**src/rtl/axi_rd_arbiter.sv**
```systemverilog
// 2:1 AXI4 read-channel arbiter, one burst in flight at a time.
// Round-robin grant is held from AR acceptance until the RLAST beat.
module axi_rd_arbiter #(
    parameter int ID_WIDTH   = 6,
    parameter int ADDR_WIDTH = 32,
    parameter int DATA_WIDTH = 128
) (
    input  logic                    clk,
    input  logic                    rst,
    input  logic [2*ID_WIDTH-1:0]   s_arid,
    input  logic [2*ADDR_WIDTH-1:0] s_araddr,
    input  logic [15:0]             s_arlen,
    input  logic [1:0]              s_arvalid,
    output logic [1:0]              s_arready,
    output logic [2*ID_WIDTH-1:0]   s_rid,
    output logic [2*DATA_WIDTH-1:0] s_rdata,
    output logic [3:0]              s_rresp,
    output logic [1:0]              s_rlast,
    output logic [1:0]              s_rvalid,
    input  logic [1:0]              s_rready,
    output logic [ID_WIDTH-1:0]     m_arid,
    output logic [ADDR_WIDTH-1:0]   m_araddr,
    output logic [7:0]              m_arlen,
    output logic [2:0]              m_arsize,
    output logic [1:0]              m_arburst,
    output logic                    m_arvalid,
    input  logic                    m_arready,
    input  logic [DATA_WIDTH-1:0]   m_rdata,
    input  logic [1:0]              m_rresp,
    input  logic                    m_rlast,
    input  logic                    m_rvalid,
    output logic                    m_rready,
    output logic                    grant,
    output logic                    busy,
    output logic                    err_len
);

    typedef enum logic [1:0] {IDLE, ADDR, DATA} state_t;

    state_t                state_q, state_d;
    logic                  grant_q, grant_d;
    logic                  last_q, last_d;
    logic [7:0]            beats_q, beats_d;
    logic [ID_WIDTH-1:0]   id_q, id_d;
    logic                  err_len_q, err_len_d;
    logic                  busy_q, busy_d;

    logic [ID_WIDTH-1:0]   sel_id;
    logic [ADDR_WIDTH-1:0] sel_addr;
    logic [7:0]            sel_len;
    logic                  sel_arvalid;
    logic                  beat;

    // Request fields of the currently granted requester.
    always_comb begin
        sel_id      = grant_q ? s_arid[ID_WIDTH +: ID_WIDTH]       : s_arid[0 +: ID_WIDTH];
        sel_addr    = grant_q ? s_araddr[ADDR_WIDTH +: ADDR_WIDTH] : s_araddr[0 +: ADDR_WIDTH];
        sel_len     = grant_q ? s_arlen[8 +: 8]                    : s_arlen[0 +: 8];
        sel_arvalid = s_arvalid[grant_q];
    end

    // Handshake routing, decoded from state so IDLE never passes s_* to m_*.
    always_comb begin
        m_arvalid = 1'b0;
        m_arid    = '0;
        m_araddr  = '0;
        m_arlen   = '0;
        s_arready = 2'b00;
        m_rready  = 1'b0;
        s_rvalid  = 2'b00;
        if (state_q == ADDR) begin
            m_arvalid          = sel_arvalid;
            m_arid             = sel_id;
            m_araddr           = sel_addr;
            m_arlen            = sel_len;
            s_arready[grant_q] = m_arready;
        end
        if (state_q == DATA) begin
            m_rready          = s_rready[grant_q];
            s_rvalid[grant_q] = m_rvalid;
        end
    end

    assign m_arsize  = 3'($clog2(DATA_WIDTH / 8));
    assign m_arburst = 2'b01;
    assign s_rdata   = {2{m_rdata}};
    assign s_rresp   = {2{m_rresp}};
    assign s_rlast   = {2{m_rlast}};
    assign s_rid     = {2{id_q}};
    assign grant     = grant_q;
    assign busy      = busy_q;
    assign err_len   = err_len_q;
    assign beat      = m_rvalid & m_rready;

    // Next-state: round-robin pick in IDLE, capture on AR, count beats in DATA.
    always_comb begin
        state_d   = state_q;
        grant_d   = grant_q;
        last_d    = last_q;
        beats_d   = beats_q;
        id_d      = id_q;
        err_len_d = err_len_q;
        case (state_q)
            IDLE: begin
                if (|s_arvalid) begin
                    // Both pending: take the one not served last time.
                    grant_d = (&s_arvalid) ? ~last_q : s_arvalid[1];
                    state_d = ADDR;
                end
            end
            ADDR: begin
                if (m_arvalid && m_arready) begin
                    beats_d = sel_len;
                    id_d    = sel_id;
                    state_d = DATA;
                end
            end
            DATA: begin
                if (beat) begin
                    beats_d = beats_q - 8'd1;
                    // RLAST must coincide with the final counted beat.
                    if (m_rlast != (beats_q == 8'd0))
                        err_len_d = 1'b1;
                    if (m_rlast) begin
                        state_d = IDLE;
                        last_d  = grant_q;
                    end
                end
            end
            default: state_d = IDLE;
        endcase
        busy_d = (state_d != IDLE);
    end

    // State registers with synchronous reset; a burst in flight is abandoned.
    always_ff @(posedge clk) begin
        if (rst) begin
            state_q   <= IDLE;
            grant_q   <= 1'b0;
            last_q    <= 1'b1;
            beats_q   <= '0;
            id_q      <= '0;
            err_len_q <= 1'b0;
            busy_q    <= 1'b0;
        end else begin
            state_q   <= state_d;
            grant_q   <= grant_d;
            last_q    <= last_d;
            beats_q   <= beats_d;
            id_q      <= id_d;
            err_len_q <= err_len_d;
            busy_q    <= busy_d;
        end
    end

endmodule

```
**config.mk**
```make
export PLATFORM = asap7
export DESIGN_NAME = axi_rd_arbiter
export DESIGN_NICKNAME = d
export VERILOG_FILES = /design/src/rtl/axi_rd_arbiter.sv
export SDC_FILE = /design/constraint.sdc
export NUM_CORES = 1
export LEC_CHECK = 0
export ABC_CLOCK_PERIOD_IN_PS = 980
export BUFFER_PORTS_ARGS = -buffer_cell BUFx2_ASAP7_75t_R
export CAP_MARGIN = 25
export CORE_AREA = 1 1 18.5 18.7
export CORNER = WC
export DETAILED_ROUTE_END_ITERATION = 6
export DIE_AREA = 0 0 19.5 19.7
export MAX_ROUTING_LAYER = M5
export SYNTH_ARGS = -nofsm -noshare
export SYNTH_HDL_FRONTEND = slang
export SYNTH_SLANG_ARGS = --single-unit
export TNS_END_PERCENT = 30
```
**constraint.sdc**
```tcl
# times in ps, capacitances in fF
create_clock -name clk -period 980 [get_ports clk]
set_input_delay 49 -clock clk [delete_from_list [all_inputs] [get_ports clk]]
set_output_delay 49 -clock clk [all_outputs]
set_load 2 [all_outputs]
```
==> metrics.cfg, run 1 <==
[status]
outcome = completed

[sta]
fin_tns_setup_ps = 0
setup_viol = 0
fin_crit_ps = 621.4
clock.fmax_ghz = 1.609
skew_ps = 4.236
relSlewSlack_pct = 25.99
fin_crit_sh_pct = 63.41
hold_viol_final = 0
rsz0062_at_grt = no
finalMaxSlewViolations = 0
worst_slew_pin_slew_ps = 236.8
hold_ws_ps = 14.24

[cts]
cts_resized = 0
postCtsHoldBufs = 0
cts_tree = done
h-tree-depth = 1
clkTransAtPathRegs_ps = 38
clock_latency_ps = 77
cts.sinks = 20
cts_buffers = 3
clockBufferDepth = 2
cts_root_buffer = BUFx4
post-cts-setup-buffers = 0

[synth]
synth_area_per_cell_um2 = 0.08828
ys_ff_latch = 20
syn_area_um2 = 50.05
seq_area_frac_synth_pct = 11.65
yosysUniqueCellTypes = 26
syn_inst = 567
async_flop_share_pct = 0
synth_warnings = 1
ys.flop_type = DFFHQNx1

[finish]
fin_util_pct = 14.45
syn2layout_area_growth_pct = -11.65
fin_cells = 570
diodes = 0
drive_above_1_share_pct = 68.41
final_nets = 672

[floorplan]
die_area_um2 = 384.2
start_util_pct = 16.35
std_cell_rows = 65
die_x_um = 19.50
dieHeight_um = 19.70
core_area_um2 = 306.1
io-pin-count = 565

[drt]
avgViaCountPerCell = 6.228
dr.pass1.iters = 3
drt-initial-drc-count = 45
wl_m2_um = 521
wl_m4_um = 307
avgRoutedWirePerCell_um = 2.796
drc = 0
num_vias = 3550
wl_m3_um = 538
wl_mm = 1.594
ant_nets = 0

[job]
maxCapViolCount = 0

[placement]
place.gp.congestion = 0.5974
place_inst = 566
dp_hpwl_mm = 1.329
portBuffers = 169

[power]
power_uw = 72.34
power.density_nw_per_um2 = 1636
p_leak_uw = 0.5793
ir_drop_v = 0.0003609

[global_routing]
grt_pass1_wl_mm = 2.150
top_usage_layer = M2
use_m3_pct = 7.257
track_usage_pct = 6.057
grt_pass1_vias = 3414
overflow = 0
grtUsagem2_pct = 8.461
use_m4_pct = 4.135
grt_max_degree = 49

[critical_path]
crit_fanout = 31
crit_type = reg2out
critPathLaunchType = register
cp.required_ps = 931
cp.arrival_ps = 572
r2r_slack_ps = 390
worstSetupEndpointType = output pin

[hold_path]
min_path_type = in2reg

-- path summary, 6_finish.rpt --
path,from,endpoint,cells after the start
hold / removal,rst,beats_q[3],2
hold reg to reg,err_len,err_len,2
setup reg to reg,grant,beats_q[2],5
setup / recovery,grant,m_arid[4],5
-- sequential cells by signal, summed over array words and instances (netlist names) --
signal / flops
beats_q: 8
id_q: 6
state_q: 2
busy: 1
err_len: 1
grant: 1
last_q: 1
-- cell usage in the layout (no fill, tap or decap), types with 2 or more instances in the layout --
cell type	Yosys	layout
NAND2x1	5	5
INVx1	13	13
BUFx2	298	171
DFFHQNx1	20	19
OA211x2	7	7
NOR2x1	5	5
INVx3	0	2
AND3x1	9	9
AO32x1	5	5
TIEHIx1	1	2
BUFx4	0	3
AOI221x1	2	2
AND4x1	3	3
AO21x1	60	60
OA21x2	6	6
OAI21x1	6	6
AND2x2	108	108
TIELOx1	1	3
AOI21x1	3	3
OR3x1	3	3
-- metrics by stage --
stage | instance area [um^2] | setup WS, ps
after floorplan | 50.18 | 574.6
after global placement | 43.84 | 395.8
after detailed placement | 43.84 | 388.2
after CTS | 44.22 | 352.4
after global routing | 44.22 | 323.8
final | 44.22 | 358.6
-- synthesized netlist by cell type, types with 5 or more instances --
library cell | instances | area, um^2
AO21x1 | 60 | 5.249
INVx1 | 13 | 0.5686
NAND2x1 | 5 | 0.4374
AND2x2 | 108 | 9.448
AO32x1 | 5 | 0.5832
AND3x1 | 9 | 0.7873
NOR2x1 | 5 | 0.4374
OAI21x1 | 6 | 0.6998
OA211x2 | 7 | 0.8165
OA21x2 | 6 | 0.6124
BUFx2 | 298 | 21.72
DFFHQNx1 | 20 | 5.832
-- cell type report --
class / count / area (um^2)
well taps: 130 / 3.791
tie cells: 5 / 0.2187
multi-input cells: 226 / 20.88
fillers: 1249 / 261.9
clock inverters: 1 / 0.07290
clock buffers: 3 / 0.3062
inverters: 14 / 0.6415
flip-flops and latches: 20 / 5.847
repair buffers: 171 / 12.47
-- logic make-up (layout without fill, tap and decap cells) --
group	count (synthesis)	after routing	synth area share, %
and+or+nand+nor	134	134	23.51
DFF	20	20	11.65
xor gates and xnor gates	1	1	0.3204
other	2	5	0.1748
buffers and inverters	319	189	46.46
AOI/OAI and AO/OA	91	91	17.89
-- worst max-delay path: stages (launching register included) --
cell	delay (ps)
DFFHQNx2	163
INVx3	80
BUFx2	111
AO21x1	56
AND2x2	33
BUFx2	32
-- metal layers --
metal | up-vias | share of wire (%)
M1 | 1251 | -
M2 | 1525 | 33
M3 | 313 | 34
M4 | 461 | 19
M5 | 0 | 14
M6 | 0 | 0
M7 | - | 0
-- power breakdown --
part	switching (uW)	internal, uW	total, uW
clock network	6.58	4.68	11.3
logic	16.9	21.8	39.2
registers	1.30	20.6	21.9
total	24.7	47.0	72.3
No activity file was read; power rests on OpenSTA's default activity.
==> run 2: changes to the inputs <==
--- a/config.mk
+++ b/config.mk
@@ -5,13 +5,13 @@
 export SDC_FILE = /design/constraint.sdc
 export NUM_CORES = 1
 export LEC_CHECK = 0
-export ABC_CLOCK_PERIOD_IN_PS = 980
+export ABC_CLOCK_PERIOD_IN_PS = 600
 export BUFFER_PORTS_ARGS = -buffer_cell BUFx2_ASAP7_75t_R
 export CAP_MARGIN = 25
-export CORE_AREA = 1 1 18.5 18.7
+export CORE_AREA = 1 1 18.2 18.4
 export CORNER = WC
 export DETAILED_ROUTE_END_ITERATION = 6
-export DIE_AREA = 0 0 19.5 19.7
+export DIE_AREA = 0 0 19.2 19.4
 export MAX_ROUTING_LAYER = M5
 export SYNTH_ARGS = -nofsm -noshare
 export SYNTH_HDL_FRONTEND = slang
==> constraint.sdc (replaced) <==
# times in ps, capacitances in fF
create_clock -name clk -period 600 [get_ports clk]
set_input_delay 30 -clock clk [delete_from_list [all_inputs] [get_ports clk]]
set_output_delay 30 -clock clk [all_outputs]
set_load 2 [all_outputs]
==> run 2 against run 1 <==
Compared with the run above:
- routed wire length shrank 1.7%
- first-iteration DRC count up 11%
- sequential cell count unchanged
- die area shrank 3.0%
- sequential power increased by 61%
- global-route usage about the same
- via count up 1.4%
- critical endpoint is now m_arid[2]
==> metrics.cfg, run 2 (synthesis gave the netlist of run 1 again) <==
[sta]
finalMaxSlewViolations = 0  ; unchanged
fin_tns_setup_ps = 0  ; unchanged
worst_slack_ps = 42.83  ; -315.7 ps
setup_viol = 0  ; unchanged
fin_crit_sh_pct = 92.86
clock.fmax_ghz = 1.795
rsz0062_at_grt = no
worst_slew_pin_slew_ps = 266.3  ; +29.43 ps
fin_crit_ps = 557.2
skew_ps = 4.810  ; +0.5735 ps
hold_viol_final = 0  ; unchanged
relSlewSlack_pct = 16.79  ; -9.2 points

[cts]
cts_tree = done
clkTransAtPathRegs_ps = 40  ; +2 ps
cts.sinks = 20  ; unchanged
h-tree-depth = 1  ; unchanged
clockBufferDepth = 2  ; unchanged
cts_buffers = 3  ; unchanged
clock_latency_ps = 78  ; about the same
cts_root_buffer = BUFx4

[finish]
largest_reg_flops = 8  ; unchanged
final_common_cell = BUFx2
final_cell_mix = BUFx2, AND2x2, AO21x1, DFFHQNx1, INVx1
drive_above_1_share_pct = 68.69  ; +0.28 points
finalInstanceArea_um2 = 44.44  ; +0.49%
final_nets = 676  ; +0.60%
diodes = 0  ; unchanged
largestRegisters = beats_q (8), id_q (6), state_q (2)
regMostFlops = beats_q
fin_util_pct = 14.98  ; +0.53 points
syn2layout_area_growth_pct = -11.21

[floorplan]
std_cell_rows = 64  ; -1.5%
dieHeight_um = 19.40  ; -1.5%
start_util_pct = 16.87  ; +0.52 points
die_area_um2 = 372.5  ; -3.0%
core_area_um2 = 296.7  ; -3.1%
die_x_um = 19.20  ; -1.5%
io-pin-count = 565  ; unchanged

[global_routing]
grt_pass1_wl_mm = 2.095  ; -2.6%
overflow = 0  ; unchanged
grt_pass1_vias = 3386  ; -0.82%
grt_max_degree = 48  ; -2.0%
track_usage_pct = 6.050  ; -0.0077 points

[power]
power.internal_uw = 77.34  ; +65%
p_switching_uw = 41.05  ; +66%
seq_power_share_pct = 29.6  ; -0.7 points
pwr-share-clk_pct = 15.8  ; +0.2 points
ir_drop_v = 0.0006807  ; +89%
switching_share_pct = 34.50  ; +0.29 points
power.density_nw_per_um2 = 2677  ; +64%
combinationalPowerShare_pct = 54.6  ; +0.5 points
p_leak_uw = 0.5834  ; +0.70%

[job]
maxCapViolCount = 0  ; unchanged

[drt]
drt-initial-drc-count = 50  ; +11%
ant_nets = 0  ; unchanged
wl_m3_um = 541  ; +0.56%
wl_m4_um = 319  ; +3.9%
avgRoutedWirePerCell_um = 2.740  ; -2.0%
avgViaCountPerCell = 6.294  ; +1.1%
dr.pass1.iters = 3  ; unchanged
num_vias = 3600  ; +1.4%
route.top_layer_used = M5
drc = 0  ; unchanged
wl_mm = 1.567  ; -1.7%
wl_m2_um = 471  ; -9.6%

[placement]
placed_area_um2 = 43.99  ; +0.33%
place.gp.congestion = 0.5663  ; -5.2%
portBuffers = 169  ; unchanged
dp_hpwl_mm = 1.300  ; -2.2%
place_ws_ps = 127.2  ; -261.0 ps

[critical_path]
cp.arrival_ps = 527  ; -45 ps
crit_type = reg2out
crit_fanout = 44  ; +42%
worstSetupEndpointType = output pin
cp.required_ps = 570  ; -361 ps
critPathLaunchType = register

[status]
outcome = completed

[hold_path]
min_path_type = in2reg

[run 2: cell count changes in the layout (fill, tap and decap cells not counted), sizes merged]
| cell | change |
|---|---|
| BUF | +4 |
[run 2: final cells by class]
| class | count | area (um^2) |
|---|---|---|
| Fill cell | 1282 | 252.3 |
| Multi-Input combinational cell | 226 | 20.88 |
| Timing Repair Buffer | 175 | 12.76 |
| Sequential cell | 20 | 5.847 |
| Tap cell | 128 | 3.732 |
| Inverter | 14 | 0.6269 |
| Clock buffer | 3 | 0.3062 |
| Tie cell | 5 | 0.2187 |
| Clock inverter | 1 | 0.07290 |
[run 2: worst paths after layout]
| kind | from | endpoint | slack [ps] | depth (start not counted) |
|---|---|---|---|---|
| worst max-delay path | grant | m_arid[2] | 43 | 5 |
| worst min-delay path | rst | beats_q[0] | 13 | 3 |
| worst max register to register | grant | beats_q[2] | 125 | 5 |
| worst min register to register | err_len | err_len | 101 | 2 |
[run 2: routing by layer]
metal  vias up  global-route usage, %
M1        1259                      -
M2        1560                  8.015
M3         311                  7.322
M4         470                  4.134
M5           0                  4.067
M6           0                      -
M7           -                      -
[run 2: critical path, stage by stage (launching register included)]
cell	delay, ps
DFFHQNx2	128
BUFx2	97
AND2x2	73
AO21x1	43
AND2x2	35
BUFx2	35
[run 2: stage by stage]
stage	total power, uW	std cells	hold WS [ps]
6_report	119.0	572	12.61
3_5_place_dp	102.2	567	60.07
5_1_grt	124.2	572	11.83
2_1_floorplan	117.4	570	68.81
4_1_cts	120.7	572	10.66
3_3_place_gp	102.1	567	60.07
[run 2: power groups by stage]
stage               registers, uW  clock network (uW)  logic, uW
CTS                          35.2                19.6       66.0
global placement             36.4                   0       65.7
global route                 35.3                20.3       68.6
detailed placement           36.5                   0       65.7
floorplan                    36.2                   0       81.3
finish                       35.2                18.8       65.0
[run 2: repair_timing]
item / in CTS / in global routing
endpoints found under the hold margin: 3 / 0
setup buffers: 0 / 0
gates resized for setup: 0 / 0
hold buffers: 1 / 0
